This run uses the ASAP7 PDK with modified .lib files. The gates' delay, capacitance and power values were changed, so the results differ from those of the original ASAP7. The other PDK files (.lef, .gds, wire RC) are unchanged.

## src/rtl/alu_pipe_if.sv

```systemverilog
// Handshake and operand/result bundle for alu_pipe.
// master drives operations and ready_in; slave is the ALU pipeline.
interface alu_pipe_if #(
  parameter int unsigned WIDTH = 6
);
  logic [2:0]       op_in;
  logic             valid_in;
  logic             ready_out;
  logic [WIDTH-1:0] sa_in;
  logic [WIDTH-1:0] sb_in;
  logic             valid_out;
  logic             ready_in;
  logic [WIDTH-1:0] out;
  logic             carry_out;
  logic             ovf_out;
  logic             zero_out;

  modport master (
    output op_in, valid_in, sa_in, sb_in, ready_in,
    input  ready_out, valid_out, out, carry_out, ovf_out, zero_out
  );

  modport slave (
    input  op_in, valid_in, sa_in, sb_in, ready_in,
    output ready_out, valid_out, out, carry_out, ovf_out, zero_out
  );
endinterface

```

## src/rtl/alu_pipe.sv

```systemverilog
// alu_pipe: STAGES-deep elastic ALU pipeline (stage 1 computes, later stages buffer).
// Optional macro ALU_PIPE_SAT_EN makes add/sub saturate on signed overflow.
module alu_pipe #(
  parameter int unsigned WIDTH  = 6,
  parameter int unsigned STAGES = 2
) (
  input  logic      clk,
  input  logic      rst_n,
  alu_pipe_if.slave bus
);

  localparam logic [2:0] OP_NOP = 3'd0;
  localparam logic [2:0] OP_ADD = 3'd1;
  localparam logic [2:0] OP_SUB = 3'd2;
  localparam logic [2:0] OP_AND = 3'd3;
  localparam logic [2:0] OP_OR  = 3'd4;
  localparam logic [2:0] OP_XOR = 3'd5;
  localparam logic [2:0] OP_SLL = 3'd6;
  localparam logic [2:0] OP_SRL = 3'd7;

  localparam logic [WIDTH:0] SHIFT_LIMIT = (WIDTH+1)'(WIDTH);

  typedef struct packed {
    logic [WIDTH-1:0] res;
    logic             carry;
    logic             ovf;
    logic             zero;
  } res_t;

  logic [WIDTH:0]  sum;
  logic [WIDTH:0]  dif;
  logic            a_msb;
  logic            b_msb;
  logic            shift_big;
  res_t            alu_c;
  logic [STAGES:1] vld;
  logic [STAGES:1] ld;
  res_t            stg [1:STAGES];

  assign a_msb     = bus.sa_in[WIDTH-1];
  assign b_msb     = bus.sb_in[WIDTH-1];
  assign sum       = {1'b0, bus.sa_in} + {1'b0, bus.sb_in};
  assign dif       = {1'b0, bus.sa_in} - {1'b0, bus.sb_in};
  assign shift_big = ({1'b0, bus.sb_in} >= SHIFT_LIMIT);

`ifdef ALU_PIPE_SAT_EN
  // Overflow direction always follows the sign of A for both add and sub.
  logic [WIDTH-1:0] sat_val;
  assign sat_val = a_msb ? {1'b1, {(WIDTH-1){1'b0}}} : {1'b0, {(WIDTH-1){1'b1}}};
`endif

  // Stage-1 datapath: result and flags from the live inputs.
  always_comb begin
    alu_c = '0;
    case (bus.op_in)
      OP_NOP: alu_c.res = bus.sa_in;
      OP_ADD: begin
        alu_c.res   = sum[WIDTH-1:0];
        alu_c.carry = sum[WIDTH];
        alu_c.ovf   = (a_msb == b_msb) && (sum[WIDTH-1] != a_msb);
      end
      OP_SUB: begin
        alu_c.res   = dif[WIDTH-1:0];
        alu_c.carry = dif[WIDTH];
        alu_c.ovf   = (a_msb != b_msb) && (dif[WIDTH-1] != a_msb);
      end
      OP_AND: alu_c.res = bus.sa_in & bus.sb_in;
      OP_OR:  alu_c.res = bus.sa_in | bus.sb_in;
      OP_XOR: alu_c.res = bus.sa_in ^ bus.sb_in;
      OP_SLL: alu_c.res = shift_big ? '0 : (bus.sa_in << bus.sb_in);
      OP_SRL: alu_c.res = shift_big ? '0 : (bus.sa_in >> bus.sb_in);
      default: alu_c.res = bus.sa_in;
    endcase
`ifdef ALU_PIPE_SAT_EN
    if (((bus.op_in == OP_ADD) || (bus.op_in == OP_SUB)) && alu_c.ovf) begin
      alu_c.res = sat_val;
    end
`endif
    alu_c.zero = (alu_c.res == '0);
  end

  // A stage may load when it is empty or its content moves on; walk back from the output.
  always_comb begin : ld_chain
    logic nxt;
    nxt = bus.ready_in;
    ld  = '0;
    for (int k = STAGES; k >= 1; k--) begin
      nxt   = !vld[k] || nxt;
      ld[k] = nxt;
    end
  end

  always_ff @(posedge clk or negedge rst_n) begin
    if (!rst_n) begin
      vld <= '0;
      for (int k = 1; k <= STAGES; k++) begin
        stg[k] <= '0;
      end
    end else begin
      if (ld[1]) begin
        vld[1] <= bus.valid_in;
        if (bus.valid_in) begin
          stg[1] <= alu_c;
        end
      end
      for (int k = 2; k <= STAGES; k++) begin
        if (ld[k]) begin
          vld[k] <= vld[k-1];
          if (vld[k-1]) begin
            stg[k] <= stg[k-1];
          end
        end
      end
    end
  end

  assign bus.ready_out = ld[1];
  assign bus.valid_out = vld[STAGES];
  assign bus.out       = stg[STAGES].res;
  assign bus.carry_out = stg[STAGES].carry;
  assign bus.ovf_out   = stg[STAGES].ovf;
  assign bus.zero_out  = stg[STAGES].zero;

endmodule
```

## src/flat_wrapper.sv

```systemverilog
// flat-port wrapper written by rule: the top's interface ports become plain ports
module alu_pipe_flat 
#(
  parameter int unsigned WIDTH  = 6,
  parameter int unsigned STAGES = 2
)
  (clk, rst_n, bus_op_in, bus_valid_in, bus_sa_in, bus_sb_in, bus_ready_in, bus_ready_out, bus_valid_out, bus_out, bus_carry_out, bus_ovf_out, bus_zero_out);
  alu_pipe_if #(.WIDTH(WIDTH)) bus_i ();
  input  logic clk;
  input  logic rst_n;
  input wire logic [$bits(bus_i.op_in)-1:0] bus_op_in;
  input wire logic [$bits(bus_i.valid_in)-1:0] bus_valid_in;
  input wire logic [$bits(bus_i.sa_in)-1:0] bus_sa_in;
  input wire logic [$bits(bus_i.sb_in)-1:0] bus_sb_in;
  input wire logic [$bits(bus_i.ready_in)-1:0] bus_ready_in;
  output wire logic [$bits(bus_i.ready_out)-1:0] bus_ready_out;
  output wire logic [$bits(bus_i.valid_out)-1:0] bus_valid_out;
  output wire logic [$bits(bus_i.out)-1:0] bus_out;
  output wire logic [$bits(bus_i.carry_out)-1:0] bus_carry_out;
  output wire logic [$bits(bus_i.ovf_out)-1:0] bus_ovf_out;
  output wire logic [$bits(bus_i.zero_out)-1:0] bus_zero_out;
  assign bus_i.op_in = bus_op_in;
  assign bus_i.valid_in = bus_valid_in;
  assign bus_i.sa_in = bus_sa_in;
  assign bus_i.sb_in = bus_sb_in;
  assign bus_i.ready_in = bus_ready_in;
  assign bus_ready_out = bus_i.ready_out;
  assign bus_valid_out = bus_i.valid_out;
  assign bus_out = bus_i.out;
  assign bus_carry_out = bus_i.carry_out;
  assign bus_ovf_out = bus_i.ovf_out;
  assign bus_zero_out = bus_i.zero_out;
  alu_pipe #(.WIDTH(WIDTH), .STAGES(STAGES)) u_core (.clk(clk), .rst_n(rst_n), .bus(bus_i));
endmodule
```

## config.mk

```make
export PLATFORM = asap7
export DESIGN_NAME = alu_pipe_flat
export DESIGN_NICKNAME = d
export VERILOG_FILES = /design/src/rtl/alu_pipe_if.sv /design/src/rtl/alu_pipe.sv /design/src/flat_wrapper.sv
export SDC_FILE = /design/constraint.sdc
export NUM_CORES = 1
export LEC_CHECK = 0
export ABC_AREA = 1
export BC_NLDM_LIB_FILES = /design/modified/asap7sc7p5t_AO_RVT_FF_nldm_211120.lib /design/modified/asap7sc7p5t_INVBUF_RVT_FF_nldm_220122.lib /design/modified/asap7sc7p5t_OA_RVT_FF_nldm_211120.lib /design/modified/asap7sc7p5t_SIMPLE_RVT_FF_nldm_211120.lib /design/modified/asap7sc7p5t_SEQ_RVT_FF_nldm_220123.lib
export BUFFER_PORTS_ARGS = -buffer_cell BUFx4_ASAP7_75t_R
export CAP_MARGIN = 20
export CORE_MARGIN = 2
export CORE_UTILIZATION = 42
export CORNER = BC
export DETAILED_ROUTE_END_ITERATION = 7
export GPL_TIMING_DRIVEN = 0
export HOLD_SLACK_MARGIN = 12.0
export PLACE_DENSITY = 0.72
export SYNTH_ARGS = -nofsm -noshare
export SYNTH_HDL_FRONTEND = slang
export SYNTH_SLANG_ARGS = --single-unit
```

## constraint.sdc

```tcl
# times in ps, capacitances in fF
create_clock -name clk -period 560 [get_ports clk]
set_input_delay 84 -clock clk [delete_from_list [all_inputs] [get_ports clk]]
set_output_delay 84 -clock clk [all_outputs]
set_load 10 [all_outputs]
```

## asap7_excerpts/config.mk

```make
# Excerpt of asap7/config.mk
# A value set with ?= is a default, which the design's own settings replace.
export DONT_USE_CELLS          = *x1p*_ASAP7* *xp*_ASAP7*
export DONT_USE_CELLS          += SDF* ICG*
export IO_PLACER_H             ?= M4
export IO_PLACER_V             ?= M5
export MIN_ROUTING_LAYER       ?= M2
export MIN_CLK_ROUTING_LAYER   ?= M4
export MAX_ROUTING_LAYER       ?= M7
```

## asap7_excerpts/tech.lef

```lef
# Excerpt of asap7/lef/asap7_tech_1x_201209.lef
LAYER M1
  TYPE ROUTING ;
  DIRECTION VERTICAL ;
  PITCH 0.036 ;
  WIDTH 0.018 ;
END M1
LAYER M2
  TYPE ROUTING ;
  DIRECTION HORIZONTAL ;
  WIDTH 0.018 ;
  PITCH 0.045 0.036 ;
END M2
LAYER M3
  TYPE ROUTING ;
  DIRECTION VERTICAL ;
  PITCH 0.036 ;
  WIDTH 0.018 ;
END M3
LAYER M4
  TYPE ROUTING ;
  DIRECTION HORIZONTAL ;
  PITCH 0.048 ;
  WIDTH 0.024 ;
END M4
LAYER M5
  TYPE ROUTING ;
  DIRECTION VERTICAL ;
  PITCH 0.048 ;
  WIDTH 0.024 ;
END M5
LAYER M6
  TYPE ROUTING ;
  DIRECTION HORIZONTAL ;
  PITCH 0.064 ;
  WIDTH 0.032 ;
END M6
LAYER M7
  TYPE ROUTING ;
  DIRECTION VERTICAL ;
  PITCH 0.064 ;
  WIDTH 0.032 ;
  TYPE ROUTING ;
  DIRECTION VERTICAL ;
END M7
# Excerpt of asap7/lef/asap7sc7p5t_28_R_1x_220121a.lef
SITE asap7sc7p5t
  CLASS CORE ;
  SIZE 0.054 BY 0.270 ;
END asap7sc7p5t
```

## asap7_excerpts/setRC.tcl

```tcl
# Excerpt of asap7/setRC.tcl
# Resistance in kohm and capacitance in fF, per um of wire. Final timing uses extracted values instead.
set_layer_rc -layer M2 -resistance 4.62311E-02 -capacitance 1.84542E-01
set_layer_rc -layer M3 -resistance 3.63251E-02 -capacitance 1.53955E-01
set_layer_rc -layer M4 -resistance 2.03083E-02 -capacitance 1.89434E-01
set_layer_rc -layer M5 -resistance 1.93005E-02 -capacitance 1.71593E-01
set_layer_rc -layer M6 -resistance 1.18619E-02 -capacitance 1.76146E-01
set_layer_rc -layer M7 -resistance 1.25311E-02 -capacitance 1.47030E-01
set_wire_rc -signal -resistance 3.23151E-02 -capacitance 1.73323E-01
set_wire_rc -clock -resistance 5.13971E-02 -capacitance 1.44549E-01
```

## asap7_excerpts/modified/cells.lib

```liberty
/* Modified .lib (not the original ASAP7 values) */
/* An excerpt, not the whole library; the values are the modified ones that the flow read. It holds,
   for a selection of cell families, the type with the most instances after synthesis (run 1). Some
   cells of the worst setup path after layout (run 1) are included. Some of that path's arcs have
   their delay table, with only the index points near the path's slews and loads. Where several
   tables fit an arc's edges, the slowest sets its delay; tables that set no delay on this path are
   left out. Further tables are examples, with their first few index points only. All files have the
   units and conditions of the first. Other cells, attributes and tables are omitted. */
/* /design/modified/asap7sc7p5t_AO_RVT_FF_nldm_211120.lib (modified) */
library (asap7sc7p5t_AO_RVT_FF_nldm_211120) {
  delay_model : table_lookup;
  capacitive_load_unit (1,ff);
  leakage_power_unit : "1pW";
  time_unit : "1ps";
  voltage_unit : "1V";
  input_threshold_pct_fall : 50;
  input_threshold_pct_rise : 50;
  nom_voltage : 0.77;
  output_threshold_pct_fall : 50;
  output_threshold_pct_rise : 50;
  slew_lower_threshold_pct_fall : 10;
  slew_lower_threshold_pct_rise : 10;
  slew_upper_threshold_pct_fall : 90;
  slew_upper_threshold_pct_rise : 90;
  lu_table_template (delay_template_7x7_x1) {
    variable_1 : input_net_transition;
    variable_2 : total_output_net_capacitance;
  }
  power_lut_template (power_template_7x7_x1) {
    variable_1 : input_transition_time;
    variable_2 : total_output_net_capacitance;
  }
  cell (AOI21x1_ASAP7_75t_R) {
    area : 0.11664;
    leakage_power () {
      value : 138.963;
    }
    pin (Y) {
      direction : output;
      function : "(!A1 * !B) + (!A2 * !B)";
      internal_power () {
        related_pin : "B";
        when : "(!A1 * !A2)";
        rise_power (power_template_7x7_x1) {
          index_1 ("5, 10");
          index_2 ("0.36, 0.72, 1.44");
          values ( \
            "0.477456, 0.484486, 0.491791", \
            "0.469421, 0.473321, 0.4802" \
          );
        }
      }
    }
    pin (A1) {
      direction : input;
      capacitance : 1.153;
      rise_capacitance : 1.13765;
      fall_capacitance : 1.153;
    }
    pin (A2) {
      direction : input;
      capacitance : 1.01349;
      rise_capacitance : 1.01262;
      fall_capacitance : 1.01349;
    }
    pin (B) {
      direction : input;
      capacitance : 1.15471;
      rise_capacitance : 1.15471;
      fall_capacitance : 1.15239;
    }
  }
  cell (AOI22x1_ASAP7_75t_R) {
    area : 0.1458;
    pin (Y) {
      direction : output;
      function : "(!A1 * !B1) + (!A1 * !B2) + (!A2 * !B1) + (!A2 * !B2)";
      timing () {
        related_pin : "B1";
        timing_sense : negative_unate;
        timing_type : combinational;
        when : "(!A1 * A2 * B2)";
        cell_rise (delay_template_7x7_x1) {
          index_1 ("20, 40");
          index_2 ("0.72, 1.44");
          values ( \
            "16.1078, 18.7255", \
            "19.9963, 23.1143" \
          );
        }
      }
    }
    pin (A1) {
      direction : input;
      capacitance : 1.11499;
      rise_capacitance : 1.11499;
      fall_capacitance : 1.09919;
    }
    pin (A2) {
      direction : input;
      capacitance : 1.24151;
      rise_capacitance : 1.24151;
      fall_capacitance : 1.24111;
    }
    pin (B1) {
      direction : input;
      capacitance : 1.02597;
      rise_capacitance : 1.02529;
      fall_capacitance : 1.02597;
    }
    pin (B2) {
      direction : input;
      capacitance : 1.16116;
      rise_capacitance : 1.14757;
      fall_capacitance : 1.16116;
    }
  }
}
/* /design/modified/asap7sc7p5t_INVBUF_RVT_FF_nldm_220122.lib (modified) */
library (asap7sc7p5t_INVBUF_RVT_FF_nldm_211120) {
  lu_table_template (delay_template_7x7_x1) {
    variable_1 : input_net_transition;
    variable_2 : total_output_net_capacitance;
  }
  cell (BUFx2_ASAP7_75t_R) {
    area : 0.0729;
    leakage_power () {
      value : 133.947;
    }
    pin (Y) {
      direction : output;
      function : "A";
    }
    pin (A) {
      direction : input;
      capacitance : 0.784777;
      rise_capacitance : 0.784777;
      fall_capacitance : 0.78432;
    }
  }
  cell (BUFx4_ASAP7_75t_R) {
    area : 0.10206;
    pin (Y) {
      direction : output;
      function : "A";
      timing () {
        related_pin : "A";
        timing_sense : positive_unate;
        timing_type : combinational;
        cell_rise (delay_template_7x7_x1) {
          index_1 ("5, 10, 20");
          index_2 ("2.88, 5.76");
          values ( \
            "30.3216, 34.8294", \
            "32.943, 37.5587", \
            "38.2099, 42.6801" \
          );
        }
      }
    }
    pin (A) {
      direction : input;
      capacitance : 0.791474;
      rise_capacitance : 0.791474;
      fall_capacitance : 0.790825;
    }
  }
  cell (INVx1_ASAP7_75t_R) {
    area : 0.04374;
    leakage_power () {
      value : 61.6446;
    }
    pin (Y) {
      direction : output;
      function : "!A";
      timing () {
        related_pin : "A";
        timing_sense : negative_unate;
        timing_type : combinational;
        cell_fall (delay_template_7x7_x1) {
          index_1 ("10, 20, 40");
          index_2 ("0.72, 1.44, 2.88, 5.76");
          values ( \
            "5.96953, 8.01608, 11.4834, 18.1543", \
            "7.51581, 10.2618, 14.5025, 21.4617", \
            "9.44453, 13.1469, 18.8812, 27.5224" \
          );
        }
      }
    }
    pin (A) {
      direction : input;
      capacitance : 0.717902;
      rise_capacitance : 0.717862;
      fall_capacitance : 0.717902;
    }
  }
}
/* /design/modified/asap7sc7p5t_OA_RVT_FF_nldm_211120.lib (modified) */
library (asap7sc7p5t_OA_RVT_FF_nldm_211120) {
  lu_table_template (delay_template_7x7_x1) {
    variable_1 : input_net_transition;
    variable_2 : total_output_net_capacitance;
  }
  cell (OAI21x1_ASAP7_75t_R) {
    area : 0.11664;
    leakage_power () {
      value : 140.109;
    }
    pin (Y) {
      direction : output;
      function : "(!A1 * !A2) + (!B)";
      timing () {
        related_pin : "B";
        timing_sense : negative_unate;
        timing_type : combinational;
        when : "(!A1 * A2)";
        cell_fall (delay_template_7x7_x1) {
          index_1 ("20, 40");
          index_2 ("1.44, 2.88, 5.76");
          values ( \
            "17.0214, 22.0884, 30.7214", \
            "21.4691, 28.0678, 38.8878" \
          );
        }
      }
    }
    pin (A1) {
      direction : input;
      capacitance : 1.17725;
      rise_capacitance : 1.17725;
      fall_capacitance : 1.16367;
    }
    pin (A2) {
      direction : input;
      capacitance : 1.02497;
      rise_capacitance : 1.02373;
      fall_capacitance : 1.02497;
    }
    pin (B) {
      direction : input;
      capacitance : 1.30995;
      rise_capacitance : 1.30936;
      fall_capacitance : 1.30995;
    }
  }
}
/* /design/modified/asap7sc7p5t_SIMPLE_RVT_FF_nldm_211120.lib (modified) */
library (asap7sc7p5t_SIMPLE_RVT_FF_nldm_250407) {
  lu_table_template (delay_template_7x7) {
    variable_1 : input_net_transition;
    variable_2 : total_output_net_capacitance;
  }
  power_lut_template (power_template_7x7) {
    variable_1 : input_transition_time;
    variable_2 : total_output_net_capacitance;
  }
  cell (AND3x1_ASAP7_75t_R) {
    area : 0.08748;
    cell_leakage_power : 76.0891;
    leakage_power () {
      value : 76.0891;
    }
    pin (Y) {
      direction : output;
      function : "(A * B * C)";
      timing () {
        related_pin : "A";
        timing_sense : positive_unate;
        timing_type : combinational;
        cell_rise (delay_template_7x7) {
          index_1 ("5, 10");
          index_2 ("0.72, 1.44");
          values ( \
            "27.2585, 31.6887", \
            "29.4316, 33.8371" \
          );
        }
      }
    }
    pin (A) {
      direction : input;
      capacitance : 0.620656;
      rise_capacitance : 0.619801;
      fall_capacitance : 0.620656;
    }
    pin (B) {
      direction : input;
      capacitance : 0.581825;
      rise_capacitance : 0.581825;
      fall_capacitance : 0.571212;
    }
    pin (C) {
      direction : input;
      capacitance : 0.613146;
      rise_capacitance : 0.613146;
      fall_capacitance : 0.601804;
    }
  }
  cell (FAx1_ASAP7_75t_R) {
    area : 0.20412;
    cell_leakage_power : 248.685;
    leakage_power () {
      value : 248.685;
    }
    pin (CON) {
      direction : output;
      function : "(!A * !B) + (!A * !CI) + (!B * !CI)";
      timing () {
        related_pin : "CI";
        timing_sense : negative_unate;
        timing_type : combinational;
        when : "(A * !B)";
        cell_fall (delay_template_7x7) {
          index_1 ("20, 40");
          index_2 ("0.72, 1.44, 2.88");
          values ( \
            "16.4194, 19.8013, 26.2147", \
            "20.6048, 25.0629, 32.6012" \
          );
        }
      }
    }
    pin (SN) {
      direction : output;
      function : "(A * B * !CI) + (A * !B * CI) + (!A * B * CI) + (!A * !B * !CI)";
    }
    pin (A) {
      direction : input;
      capacitance : 2.04328;
      rise_capacitance : 2.04328;
      fall_capacitance : 2.0414;
    }
    pin (B) {
      direction : input;
      capacitance : 2.24198;
      rise_capacitance : 2.23871;
      fall_capacitance : 2.24198;
    }
    pin (CI) {
      direction : input;
      capacitance : 1.65129;
      rise_capacitance : 1.64904;
      fall_capacitance : 1.65129;
    }
  }
  cell (NAND2x1_ASAP7_75t_R) {
    area : 0.08748;
    cell_leakage_power : 116.106;
    leakage_power () {
      value : 116.106;
    }
    pin (Y) {
      direction : output;
      function : "(!A) + (!B)";
      timing () {
        related_pin : "A";
        timing_sense : negative_unate;
        timing_type : combinational;
        cell_fall (delay_template_7x7) {
          index_1 ("10, 20, 40");
          index_2 ("1.44, 2.88");
          values ( \
            "14.4179, 19.6522", \
            "16.8119, 22.7864", \
            "20.0487, 27.2488" \
          );
        }
      }
    }
    pin (A) {
      direction : input;
      capacitance : 1.0574;
      rise_capacitance : 1.0574;
      fall_capacitance : 1.0244;
    }
    pin (B) {
      direction : input;
      capacitance : 1.05894;
      rise_capacitance : 1.05736;
      fall_capacitance : 1.05894;
    }
  }
  cell (NOR2x1_ASAP7_75t_R) {
    area : 0.08748;
    cell_leakage_power : 40.8269;
    leakage_power () {
      value : 40.8269;
    }
    pin (Y) {
      direction : output;
      function : "(!A * !B)";
      internal_power () {
        related_pin : "B";
        rise_power (power_template_7x7) {
          index_1 ("5, 10");
          index_2 ("0.72, 1.44");
          values ( \
            "0.65271, 0.667794", \
            "0.635939, 0.648449" \
          );
        }
      }
    }
    pin (A) {
      direction : input;
      capacitance : 1.43806;
      rise_capacitance : 1.38963;
      fall_capacitance : 1.43806;
    }
    pin (B) {
      direction : input;
      capacitance : 1.45753;
      rise_capacitance : 1.45753;
      fall_capacitance : 1.45494;
    }
  }
  cell (NOR2x2_ASAP7_75t_R) {
    area : 0.1458;
    pin (Y) {
      direction : output;
      function : "(!A * !B)";
      timing () {
        related_pin : "B";
        timing_sense : negative_unate;
        timing_type : combinational;
        cell_rise (delay_template_7x7) {
          index_1 ("20, 40");
          index_2 ("1.44, 2.88, 5.76");
          values ( \
            "11.4793, 14.9272, 20.5096", \
            "14.4365, 18.906, 26.2136" \
          );
        }
      }
    }
    pin (A) {
      direction : input;
      capacitance : 2.78297;
      rise_capacitance : 2.69119;
      fall_capacitance : 2.78297;
    }
    pin (B) {
      direction : input;
      capacitance : 2.93909;
      rise_capacitance : 2.93909;
      fall_capacitance : 2.93352;
    }
  }
  cell (OR4x1_ASAP7_75t_R) {
    area : 0.10206;
    cell_leakage_power : 89.46;
    leakage_power () {
      value : 89.46;
    }
    pin (Y) {
      direction : output;
      function : "(A) + (B) + (C) + (D)";
      timing () {
        related_pin : "A";
        timing_sense : positive_unate;
        timing_type : combinational;
        cell_rise (delay_template_7x7) {
          index_1 ("5, 10");
          index_2 ("0.72, 1.44, 2.88");
          values ( \
            "15.4057, 18.5866, 24.5521", \
            "17.6069, 20.7916, 26.7745" \
          );
        }
      }
    }
    pin (A) {
      direction : input;
      capacitance : 0.880286;
      rise_capacitance : 0.880286;
      fall_capacitance : 0.878209;
    }
    pin (B) {
      direction : input;
      capacitance : 0.822284;
      rise_capacitance : 0.806873;
      fall_capacitance : 0.822284;
    }
    pin (C) {
      direction : input;
      capacitance : 0.820528;
      rise_capacitance : 0.803552;
      fall_capacitance : 0.820528;
    }
    pin (D) {
      direction : input;
      capacitance : 0.844794;
      rise_capacitance : 0.826338;
      fall_capacitance : 0.844794;
    }
  }
  cell (TIEHIx1_ASAP7_75t_R) {
    area : 0.04374;
    cell_leakage_power : 1.00322;
    leakage_power () {
      value : 1.00322;
    }
    pin (H) {
      direction : output;
      function : "1";
    }
  }
  cell (XOR2x2_ASAP7_75t_R) {
    area : 0.16038;
    cell_leakage_power : 148.257;
    leakage_power () {
      value : 148.257;
    }
    pin (Y) {
      direction : output;
      function : "(A * !B) + (!A * B)";
      timing () {
        related_pin : "A";
        timing_sense : non_unate;
        timing_type : combinational;
        cell_rise (delay_template_7x7) {
          index_1 ("5, 10");
          index_2 ("1.44, 2.88, 5.76");
          values ( \
            "28.3998, 31.5782, 36.9889", \
            "30.2038, 33.3873, 38.7968" \
          );
        }
      }
    }
    pin (A) {
      direction : input;
      capacitance : 0.91616;
      rise_capacitance : 0.845221;
      fall_capacitance : 0.91616;
    }
    pin (B) {
      direction : input;
      capacitance : 0.995201;
      rise_capacitance : 0.995201;
      fall_capacitance : 0.989184;
    }
  }
}
/* /design/modified/asap7sc7p5t_SEQ_RVT_FF_nldm_220123.lib (modified) */
library (asap7sc7p5t_SEQ_RVT_FF_nldm_220123) {
  lu_table_template (delay_template_7x7) {
    variable_1 : input_net_transition;
    variable_2 : total_output_net_capacitance;
  }
  power_lut_template (passive_power_template_7x1) {
    variable_1 : input_transition_time;
  }
  cell (DFFASRHQNx1_ASAP7_75t_R) {
    area : 0.37908;
    leakage_power () {
      value : 320.327;
    }
    pin (QN) {
      direction : output;
      function : "IQN";
      timing () {
        related_pin : "CLK";
        timing_sense : non_unate;
        timing_type : rising_edge;
        cell_rise (delay_template_7x7) {
          index_1 ("5, 10");
          index_2 ("0.72, 1.44, 2.88");
          values ( \
            "48.3965, 53.0233, 60.6601", \
            "50.3813, 55.0213, 62.6618" \
          );
        }
      }
    }
    pin (CLK) {
      direction : input;
      capacitance : 0.488057;
      rise_capacitance : 0.488057;
      fall_capacitance : 0.487869;
      internal_power () {
        when : "(!D * !RESETN * !SETN * !QN)";
        rise_power (passive_power_template_7x1) {
          index_1 ("5, 10");
          values ( \
            "0.28767, 0.283508" \
          );
        }
      }
    }
    pin (D) {
      direction : input;
      capacitance : 0.604726;
      rise_capacitance : 0.604726;
      fall_capacitance : 0.601896;
    }
    pin (RESETN) {
      direction : input;
      capacitance : 0.778822;
      rise_capacitance : 0.778822;
      fall_capacitance : 0.776294;
    }
    pin (SETN) {
      direction : input;
      capacitance : 1.12953;
      rise_capacitance : 1.12725;
      fall_capacitance : 1.12953;
    }
    ff (IQN,IQNN) {
      clear : "!SETN";
      clocked_on : "CLK";
      next_state : "!D";
      preset : "!RESETN";
    }
  }
}
```

(results with the modified .lib)
Use of the excerpt's cells after synthesis (run 1)
Cells by type
  INVx1: number 60, area 2.624 um^2
  NOR2x1: number 46, area 4.024 um^2
  AOI21x1: number 29, area 3.383 um^2
  DFFASRHQNx1: number 20, area 7.582 um^2
  OAI21x1: number 15, area 1.750 um^2
  NAND2x1: number 14, area 1.225 um^2
  AND3x1: number 9, area 0.787 um^2
  BUFx2: number 9, area 0.656 um^2
  AOI22x1: number 8, area 1.166 um^2
  XOR2x2: number 6, area 0.962 um^2
  FAx1: number 5, area 1.021 um^2
  NOR2x2: number 2, area 0.292 um^2
  OR4x1: number 1, area 0.102 um^2
  TIEHIx1: number 1, area 0.044 um^2
  other types (21): number 72, area 8.442 um^2
  total: number 297, area 34.059 um^2

Worst setup path after layout (run 1), arc by arc
Extracted parasitics: loads include the wires, and delays are computed at the effective capacitance, not at the whole load.
Start of the path
  path type: input to register
  input arrival: 84.0 ps
Arcs
  BUFx4: pins A->Y, edges rise->rise, wire delay to the input 0.1 ps, input slew 0.2 ps, load capacitance 5.53 fF, cell delay 31.8 ps
  INVx1: pins A->Y, edges rise->fall, wire delay to the input 0.1 ps, input slew 23.1 ps, load capacitance 4.52 fF, cell delay 19.1 ps
  NOR2x2: pins B->Y, edges fall->rise, wire delay to the input 0.4 ps, input slew 27.9 ps, load capacitance 5.11 fF, cell delay 21.2 ps
  FAx1: pins CI->CON, edges rise->fall, wire delay to the input 0.4 ps, input slew 29.0 ps, load capacitance 1.75 fF, cell delay 23.6 ps
  FAx1: pins CI->CON, edges fall->rise, wire delay to the input 0.1 ps, input slew 32.0 ps, load capacitance 0.82 fF, cell delay 23.1 ps
  INVx1: pins A->Y, edges rise->fall, wire delay to the input 0.1 ps, input slew 33.0 ps, load capacitance 1.68 fF, cell delay 13.0 ps
  FAx1: pins CI->CON, edges fall->rise, wire delay to the input 0.1 ps, input slew 16.3 ps, load capacitance 1.05 fF, cell delay 19.9 ps
  INVx1: pins A->Y, edges rise->fall, wire delay to the input 0.1 ps, input slew 33.3 ps, load capacitance 1.82 fF, cell delay 13.5 ps
  FAx1: pins CI->CON, edges fall->rise, wire delay to the input 0.1 ps, input slew 17.2 ps, load capacitance 3.16 fF, cell delay 32.1 ps
  FAx1: pins CON->SN, edges rise->fall, wire delay to the input 0.0 ps, input slew 56.1 ps, load capacitance 1.09 fF, cell delay 18.7 ps
  AOI22x1: pins B1->Y, edges fall->rise, wire delay to the input 0.1 ps, input slew 28.6 ps, load capacitance 0.81 fF, cell delay 18.1 ps
  INVx1: pins A->Y, edges rise->fall, wire delay to the input 0.1 ps, input slew 25.4 ps, load capacitance 1.23 fF, cell delay 10.1 ps
  AOI211x1: pins C->Y, edges fall->rise, wire delay to the input 0.1 ps, input slew 12.3 ps, load capacitance 1.47 fF, cell delay 17.2 ps
  OAI21x1: pins B->Y, edges rise->fall, wire delay to the input 0.1 ps, input slew 30.0 ps, load capacitance 1.89 fF, cell delay 21.0 ps
  AOI21x1: pins B->Y, edges fall->rise, wire delay to the input 0.3 ps, input slew 25.8 ps, load capacitance 2.64 fF, cell delay 23.5 ps
  NAND2x1: pins A->Y, edges rise->fall, wire delay to the input 0.3 ps, input slew 30.6 ps, load capacitance 1.49 fF, cell delay 18.7 ps
  OAI21x1: pins A1->Y, edges fall->rise, wire delay to the input 0.2 ps, input slew 22.1 ps, load capacitance 0.66 fF, cell delay 17.1 ps
End of the path
  data arrival time: 428.5 ps
  data required time: 602.5 ps
  slack: 174.0 ps

(results with the modified .lib)
==> flow_summary.json, run 1 <==
{
  "worst_setup_hold_path_clk_slew_ps": 41,
  "h-tree-depth": 1,
  "postCtsSetupRepairBufs": 0,
  "sequential_cell_area_um2": 7.58,
  "detail_route.drc_violations": 0,
  "post_detail_place_hpwl_um": 573,
  "pwr-share-comb": 0.603,
  "synth_largest_area_cell": "DFFASRHQNx1",
  "async_flop_share": 1.00,
  "outcome": "complete, no violations",
  "max_cap_viol_count": 0,
  "syn2layout_area_growth_pct": 16.4,
  "clock_tree.buffer_depth": 2,
  "yosys-top-cells-count": "INVx1 (60), NOR2x1 (46), AOI21x1 (29)",
  "vias": 2461,
  "synth_area_per_cell_um2": 0.115,
  "multi_input_area_um2": 22.1,
  "grt_setup_unrepaired": "no",
  "timing.critical_path.from": "bus_sa_in[0]",
  "swShare": 0.457,
  "synth-seq-cells": 20,
  "clkPwrFrac": 0.135,
  "regToRegStartpoint": "u_core.vld[2]",
  "fmax_mhz": 2590,
  "final_max_slew_viol_count": 0,
  "core_um2": 77.0,
  "synth-warning-count": 1,
  "global_route.usage.total": 0.0492,
  "timing.critical_path.to_type": "flip-flop",
  "total_switching_power_uw": 92.9,
  "final-hold-violation-count": 0,
  "summed_instance_area_of_the_synthesized_netlist_um2": 34.1,
  "final.min_clock_period_ps": 386,
  "leakage_component_of_the_power_uw": 0.0311,
  "tritoncts.num_buffers": 3,
  "sequentialPowerShare": 0.263,
  "postCtsResizedCells": 0,
  "setup_viol": 0,
  "tns_ps": 0,
  "grt_overflow": 0,
  "critPathMaxFanout": 5,
  "crit_required_ps": 603,
  "hp-class": "in2async",
  "critical-path-slowest-cell": "FAx1",
  "synth_cell_types": 35,
  "detail_route.iter0.violations": 57,
  "drt-wirelength-per-cell_um": 1.62,
  "cell_internal_pwr_uw": 110,
  "netlist_instances": 297,
  "ctsHoldBuffers": 0,
  "die_height_um": 13.0,
  "layout-drive-gt1-share": 0.229,
  "final_antenna_net_count": 0,
  "routed_wl_um": 663,
  "num_rows": 32,
  "synth.most_common_cell": "INVx1",
  "worst_skew_pair.late_latency_ps": 61,
  "cts.sink_count": 20,
  "min_period_over_period": 0.689,
  "dr.pass1.iters": 2,
  "ys.flop_type": "DFFASRHQNx1",
  "grt_first_pass_wirelength_um": 1120,
  "critical_path_class": "in2reg",
  "die_width_um": 13.0,
  "io_buffers": 25,
  "routed_via_density": 6.02,
  "tritoncts": "done",
  "io_pins": 30,
  "synth_sequential_area_ratio": 0.223,
  "worst-slew-pin-transition_ps": 74.1,
  "final_net_count": 370,
  "netlist_top_cells_area": "DFFASRHQNx1 (22%), NOR2x1 (12%), AOI21x1 (9.9%)",
  "cp_cell_sequence": "BUFx4 > INVx1 > NOR2x2 > FAx1 > FAx1 > INVx1 > FAx1 > INVx1 > FAx1 > AOI22x1 > INVx1 > AOI211x1 > OAI21x1 > AOI21x1 > NAND2x1 > OAI21x1",
  "max_clock_skew_ps": 3.81,
  "crit_path_max_incr_delay_ps": 51,
  "initial_utilization": 0.442,
  "worst_setup_path_start_kind": "input port",
  "antenna-diode-count": 0,
  "timing.critical_path.arrival_ps": 429,
  "gp_congestion": 0.533,
  "slew_headroom": 0.768,
  "irDropWorstVdd_uv": 1450,
  "synthDominantCellAreaShare": 0.223,
  "grt_max_degree": 21,
  "powerDensity_nw_per_um2": 5120,
  "final.fill_count": 442,
  "first_global_vias": 2404,
  "root_buffer": "BUFx2",
  "die_area_um2": 169,
  "postLayoutCoreUtil": 0.515
}
-- through the flow --
step / hold WS [ps] / setup slack (ps) / cells / instance area [um^2] / total power [uW]
2_1_floorplan: 53.8 / 150 / 316 / 34.9 / 154
3_3_place_gp: 55.4 / 118 / 405 / 39.3 / 176
3_5_place_dp: 55.6 / 113 / 405 / 39.3 / 178
4_1_cts: 27.4 / 176 / 409 / 39.6 / 204
5_1_grt: 25.0 / 162 / 409 / 39.6 / 210
6_report: 26.8 / 174 / 409 / 39.6 / 203
-- cells in the final DEF (no fill, tap or decap) --
| cell | Yosys | layout |
|---|---|---|
| TIEHIx1 | 1 | 20 |
| BUFx6f | 2 | 2 |
| AND3x2 | 1 | 1 |
| AOI221x1 | 1 | 1 |
| AND4x1 | 2 | 2 |
| OA21x2 | 7 | 7 |
| INVx3 | 1 | 1 |
| NOR2x2 | 2 | 2 |
| BUFx4 | 0 | 25 |
| AO221x1 | 1 | 1 |
| AOI22x1 | 8 | 8 |
| NAND3x1 | 3 | 3 |
| BUFx12f | 1 | 1 |
| XNOR2x2 | 3 | 3 |
| AND3x1 | 9 | 9 |
| FAx1 | 5 | 5 |
| AOI211x1 | 2 | 2 |
| NAND2x2 | 3 | 3 |
| BUFx3 | 2 | 2 |
| NOR2x1 | 46 | 46 |
| BUFx4f | 1 | 1 |
| NOR3x1 | 6 | 6 |
| INVx4 | 1 | 1 |
| BUFx5 | 0 | 1 |
| INVx2 | 1 | 1 |
| XOR2x2 | 6 | 6 |
| AND2x2 | 6 | 6 |
| AND3x4 | 2 | 2 |
| OAI21x1 | 15 | 15 |
| NAND2x1 | 14 | 14 |
| BUFx2 | 9 | 12 |
| AO21x1 | 24 | 24 |
| MAJx2 | 2 | 2 |
| OR4x1 | 1 | 1 |
| DFFASRHQNx1 | 20 | 20 |
| INVx1 | 60 | 60 |
| AOI21x1 | 29 | 29 |
-- sequential cells by signal, summed over array words and instances (netlist names) --
| signal | flops |
|---|---|
| u_core.stg | 9 |
| u_core.bus.out | 6 |
| u_core.vld | 2 |
| u_core.bus.carry_out | 1 |
| u_core.bus.ovf_out | 1 |
| u_core.bus.zero_out | 1 |
-- metal layers --
metal | up-vias | GRT usage | wire, um
M4 | 13 | 0.0121 | 48
M7 | - | 0 | 0
M1 | 1008 | - | -
M6 | 0 | 0 | 0
M3 | 105 | 0.106 | 338
M5 | 0 | 0.00829 | 12
M2 | 1335 | 0.110 | 263
-- power groups by stage --
stage / sequential, uW / clock [uW] / combinational, uW
floorplan: 54.1 / 0 / 100
global placement: 54.5 / 0 / 122
detailed placement: 54.6 / 0 / 123
CTS: 53.4 / 27.3 / 123
global route: 53.9 / 28.6 / 127
finish: 53.3 / 27.3 / 122
-- cell families (layout without fill, tap and decap cells) --
kind of cell	count (synthesis)	in the layout	synth area share
other cells	1	20	0.00128
fa+ha+maj	7	7	0.0377
flops	20	20	0.223
compound gates	87	87	0.288
xor+xnor	9	9	0.0424
simple gates	95	95	0.280
buf+inv	78	107	0.128
-- critical path, delay by kind of cell --
kind	cells	cell delay, ps
buffers and inverters	5	87
AO/OA/AOI/OAI	5	97
AND/OR/NAND/NOR	2	40
adder cells (fa/ha/maj)	4	117
-- area by class of cell --
type                       instances  area share
multi-input combinational        198       0.557
clock buffer                       4     0.00846
buffer                            15      0.0379
inverter                          63      0.0717
tie                               20      0.0221
tap                               64      0.0471
sequential                        20       0.191
timing repair buffer              25      0.0644
-- final timing paths --
path | endpoint | slack (ps) | cells past startpoint
hold reg to reg | u_core.stg[11] | 54 | 1
setup reg to reg | u_core.stg[9] | 281 | 9
setup / recovery | u_core.stg[9] | 174 | 16
max in group asynchronous | u_core.bus.out[5] | 513 | 1
hold / removal | u_core.bus.out[3] | 27 | 1
min in group clk | u_core.vld[2] | 51 | 3
No activity file was read; power rests on OpenSTA's default activity.
==> inputs of run 2 (changes only) <==
--- a/config.mk
+++ b/config.mk
@@ -15,7 +15,7 @@
 export DETAILED_ROUTE_END_ITERATION = 7
 export GPL_TIMING_DRIVEN = 0
 export HOLD_SLACK_MARGIN = 12.0
-export PLACE_DENSITY = 0.72
+export PLACE_DENSITY = 0.75
 export SYNTH_ARGS = -nofsm -noshare
 export SYNTH_HDL_FRONTEND = slang
 export SYNTH_SLANG_ARGS = --single-unit
==> constraint.sdc (replaced) <==
# times in ps, capacitances in fF
create_clock -name clk -period 330 [get_ports clk]
set_input_delay 49.5 -clock clk [delete_from_list [all_inputs] [get_ports clk]]
set_output_delay 49.5 -clock clk [all_outputs]
set_load 10 [all_outputs]
(results with the modified .lib)
==> flow_summary.json, run 2 (synthesis results as in run 1) <==
{
  "outcome": "complete, no violations",
  "layout-drive-gt1-share": 0.264,
  "dp_slack_ps": -81.0,
  "hp-class": "in2async",
  "cts.sink_count": 20,
  "worst-slew-pin-transition_ps": 74.3,
  "postLayoutCoreUtil": 0.537,
  "setup_viol": 0,
  "root_buffer": "BUFx2",
  "crit_required_ps": 372,
  "slew_headroom": 0.768,
  "final_common_cell": "INVx1",
  "final_design_area_no_fill_um2": 41.3,
  "die_area_um2": 169,
  "initial_utilization": 0.442,
  "drt-wirelength-per-cell_um": 1.56,
  "routed_wl_um": 663,
  "placed_cell_area_um2": 39.5,
  "io_buffers": 25,
  "max_clock_skew_ps": 4.57,
  "gp_congestion": 0.540,
  "final_cell_mix": "INVx1 (59), NOR2x1 (46), AOI21x1 (29)",
  "core_um2": 77.0,
  "post_detail_place_hpwl_um": 564,
  "max_cap_viol_count": 0,
  "detail_route.iter0.violations": 34,
  "grt_max_degree": 21,
  "detail_route.drc_violations": 0,
  "final_antenna_net_count": 0,
  "final_net_count": 385,
  "timing.critical_path.to_type": "flip-flop",
  "grt_overflow": 0,
  "powerDensity_nw_per_um2": 8510,
  "worst_setup_hold_path_clk_slew_ps": 39,
  "dr.pass1.iters": 3,
  "grt_setup_unrepaired": "yes",
  "irDropWorstVdd_uv": 2600,
  "grt_first_pass_wirelength_um": 1070,
  "first_global_vias": 2374,
  "top_register": "u_core.stg",
  "worst_setup_path_start_kind": "input port",
  "sequentialPowerShare": 0.258,
  "min_period_over_period": 0.968,
  "die_width_um": 13.0,
  "worst_skew_pair.late_latency_ps": 61,
  "final.min_clock_period_ps": 319,
  "routed_via_density": 5.92,
  "pwr-share-comb": 0.611,
  "tritoncts.num_buffers": 3,
  "final_max_slew_viol_count": 0,
  "h-tree-depth": 1,
  "stdcell_count": 424,
  "syn2layout_area_growth_pct": 21.3,
  "cell_count_after_placement": 405,
  "antenna-diode-count": 0,
  "final.fill_count": 416,
  "swShare": 0.453,
  "io_pins": 30,
  "num_rows": 32,
  "critPathMaxFanout": 10,
  "critical_path_class": "in2reg",
  "largest_register_ffs": 9,
  "clkPwrFrac": 0.131,
  "total_switching_power_uw": 159,
  "fmax_mhz": 3130,
  "timing.critical_path.arrival_ps": 362,
  "clock_tree.buffer_depth": 2,
  "cell_internal_pwr_uw": 192,
  "global_route.usage.total": 0.0474,
  "final-hold-violation-count": 0,
  "tns_ps": 0,
  "die_height_um": 13.0,
  "post-route-worst-setup-slack_ps": 10.6,
  "tritoncts": "done",
  "leakage_component_of_the_power_uw": 0.0333,
  "vias": 2508
}
## run 2: changes by cell type in the layout (fill, tap and decap cells not counted)
cell	delta
BUFx3	+14
INVx8	+1
BUFx12f	+2
BUFx2	+1
INVx1	-1
BUFx6f	-1
BUFx4	-1
## run 2: per-layer routing
metal / track usage / routed length, um / vias up
M1: - / - / 1037
M2: 0.101 / 241 / 1352
M3: 0.103 / 342 / 106
M4: 0.0124 / 63 / 13
M5: 0.0115 / 15 / 0
M6: 0 / 0 / 0
M7: 0 / 0 / -
## run 2: critical path: stages
cell	delay [ps]
BUFx4f	30
INVx1	30
FAx1	27
INVx1	15
FAx1	20
INVx1	14
FAx1	50
AOI22x1	18
INVx1	10
AOI211x1	16
OAI21x1	19
AOI21x1	22
NAND2x1	19
OAI21x1	18
## run 2: per-stage QoR
stage | hold slack, ps | power (uW)
after floorplan | 27.4 | 262
after global placement | 55.4 | 299
after detailed placement | 55.5 | 301
after CTS | 15.2 | 347
after global routing | 14.7 | 363
final | 15.5 | 352
## run 2: worst paths after layout
path / slack, ps / start / end / cells past startpoint
max in group asynchronous: 295 / rst_n / u_core.vld[1] / 2
min: 15 / rst_n / u_core.vld[2] / 2
min reg2reg: 54 / u_core.stg[11] / u_core.stg[11] / 1
max: 11 / bus_sb_in[2] / u_core.stg[9] / 14
max reg2reg: 61 / u_core.vld[2] / u_core.stg[9] / 9
min in group clk: 17 / bus_ready_in / u_core.vld[2] / 3
## run 2: timing repair
| item | CTS | global route |
|---|---|---|
| gates resized for setup | 3 | 3 |
| cloned | 0 | 0 |
| setup endpoints to repair | 1 | 1 |
| hold endpoints to repair | 20 | 0 |
| pin swaps | 5 | 8 |
| setup buffers | 1 | 13 |
| hold buffers | 1 | 0 |
## run 2: power groups by stage
stage | clock, uW | sequential, uW | combinational, uW
after floorplan | 0 | 91.8 | 171
after global placement | 0 | 92.6 | 207
after detailed placement | 0 | 92.8 | 209
after CTS | 46.2 | 90.9 | 210
after global routing | 47.8 | 91.6 | 223
final | 46.0 | 90.7 | 215
## run 2: area by class of cell
type / count / area [um^2] / share of cell area
Tie cell: 20 / 0.875 / 0.0212
Sequential cell: 20 / 7.58 / 0.183
Buffer: 15 / 1.62 / 0.0392
Clock buffer: 4 / 0.335 / 0.00812
Timing Repair Buffer: 40 / 4.01 / 0.0970
Tap cell: 64 / 1.87 / 0.0452
Inverter: 63 / 2.95 / 0.0713
Multi-Input combinational cell: 198 / 22.1 / 0.535
==> inputs of run 3 (changes only) <==
--- a/config.mk
+++ b/config.mk
@@ -15,7 +15,6 @@
 export DETAILED_ROUTE_END_ITERATION = 7
 export GPL_TIMING_DRIVEN = 0
 export HOLD_SLACK_MARGIN = 12.0
-export PLACE_DENSITY = 0.75
 export SYNTH_ARGS = -nofsm -noshare
 export SYNTH_HDL_FRONTEND = slang
 export SYNTH_SLANG_ARGS = --single-unit
(results with the modified .lib)
==> flow_summary.json, run 3 (synthesis results as in run 1) <==
{
  "h-tree-depth": 1,
  "drt-wirelength-per-cell_um": 1.72,
  "max_cap_viol_count": 0,
  "final_antenna_net_count": 0,
  "regToRegStartpoint": "u_core.vld[2]",
  "die_area_um2": 169,
  "crit_required_ps": 374,
  "detail_route.drc_violations": 0,
  "cts.sink_count": 20,
  "max_clock_skew_ps": 4.26,
  "cp_cell_sequence": "BUFx4 > FAx1 > FAx1 > INVx1 > FAx1 > INVx1 > FAx1 > AOI22x1 > INVx1 > AOI211x1 > OAI21x1 > AOI21x1 > NAND2x1 > OAI21x1",
  "crit_path_max_incr_delay_ps": 43,
  "worst_r2r_endpoint": "u_core.stg[9]",
  "routed_wl_um": 713,
  "final_cell_mix": "INVx1 (58), NOR2x1 (46), AOI21x1 (29)",
  "grt_overflow": 0,
  "slew_headroom": 0.761,
  "worst_skew_pair.late_latency_ps": 62,
  "worst_setup_hold_path_clk_slew_ps": 44,
  "outcome": "complete, no violations",
  "grt_first_pass_wirelength_um": 1150,
  "dr.pass1.iters": 2,
  "cell_count_after_placement": 405,
  "powerDensity_nw_per_um2": 8580,
  "critical_path_class": "in2reg",
  "tritoncts.num_buffers": 3,
  "reg2reg_setup_slack_ps": 60,
  "final_net_count": 376,
  "timing.critical_path.to_type": "flip-flop",
  "final.min_clock_period_ps": 312,
  "cp_common_cell": "FAx1",
  "tns_ps": 0,
  "worst-slew-pin-transition_ps": 76.5,
  "critPathMaxFanout": 6,
  "setup_viol": 0,
  "top_register": "u_core.stg",
  "critical_path_depth_in_cells": 14,
  "grt_max_degree": 21,
  "core_um2": 77.0,
  "largest_register_ffs": 9,
  "vias": 2469,
  "irDropWorstVdd_uv": 2650,
  "leakage_component_of_the_power_uw": 0.0322,
  "final_max_slew_viol_count": 0,
  "io_buffers": 25,
  "path_buf_inv": 4,
  "die_height_um": 13.0,
  "tritoncts": "done",
  "dp_slack_ps": -81.3,
  "post_detail_place_hpwl_um": 605,
  "final_common_cell": "INVx1",
  "initial_utilization": 0.442,
  "critical_path.top_delay_family": "adder cells",
  "antenna-diode-count": 0,
  "detail_route.iter0.violations": 60,
  "min_period_over_period": 0.946,
  "post-route-worst-setup-slack_ps": 17.8,
  "timing.critical_path.arrival_ps": 356,
  "syn2layout_area_growth_pct": 18.5,
  "stdcell_count": 415,
  "root_buffer": "BUFx2",
  "power.total_uw": 346,
  "worst_setup_path_start_kind": "input port",
  "first_global_vias": 2332,
  "io_pins": 30,
  "timing.critical_path.from": "bus_sa_in[1]",
  "final-hold-violation-count": 0,
  "num_rows": 32,
  "postLayoutCoreUtil": 0.524,
  "gp_congestion": 0.562,
  "worst_setup_path_endpoint": "u_core.stg[9]",
  "die_width_um": 13.0,
  "layout-drive-gt1-share": 0.248,
  "critical-path-slowest-cell": "FAx1",
  "clock_tree.buffer_depth": 2,
  "routed_via_density": 5.95,
  "fmax_mhz": 3200,
  "hp-class": "in2async",
  "rr_worst_depth": 9,
  "global_route.usage.total": 0.0522,
  "grt_setup_unrepaired": "no"
}
## run 3: layer usage
layer | track usage | routed length (um) | share of wire
M3 | 0.105 | 342 | 0.48
M4 | 0.00881 | 49 | 0.069
M7 | 0 | 0 | 0
M5 | 0.0100 | 22 | 0.031
M2 | 0.128 | 299 | 0.42
M6 | 0 | 0 | 0
## run 3: layout make-up
type | instances | area, um^2
well taps | 64 | 1.87
fillers | 469 | 36.6
flip-flops and latches | 20 | 7.58
inverters | 63 | 2.95
repair buffers | 31 | 3.11
clock inverters | 1 | 0.0729
plain buffers | 15 | 1.62
multi-input cells | 198 | 22.1
tie cells | 20 | 0.875
clock buffers | 3 | 0.219
## run 3: worst reg2reg max path, stage by stage, from the launching register on
cell	delay, ps
DFFASRHQNx1	68
NOR2x1	22
AOI21x1	31
OA21x2	33
NAND2x1	13
AOI211x1	21
OAI21x1	23
NOR2x1	15
NAND2x1	15
OAI21x1	17
## run 3: worst min-delay path by stage
stage,to,depth (start not counted)
global placement,u_core.stg[11],1
CTS,u_core.bus.out[3],2
global route,u_core.vld[2],3
finish,u_core.vld[2],2
detailed placement,u_core.stg[11],1
floorplan,u_core.bus.carry_out,0
## run 3: timing repair
action / 4_1_cts / 5_1_grt
hold endpoints to repair: 20 / 0
setup endpoints to repair: 1 / 1
pin swaps: 5 / 8
resized for setup: 1 / 4
hold buffers: 1 / 0
setup buffers: 2 / 3
cloned: 0 / 0
## run 3: through the flow
step                instance area (um^2)  hold slack (ps)
floorplan                           35.1             27.4
global placement                    39.5             56.2
detailed placement                  39.5             56.0
CTS                                 40.0             13.0
global route                        40.4             12.3
finish                              40.4             12.8
## run 3: report_power, final
part,switching (uW),internal (uW),leakage [uW],total (uW)
sequential,9.56,81.0,0.00381,90.5
clock,30.4,13.0,0.000293,43.4
combinational,122,90.1,0.0281,212
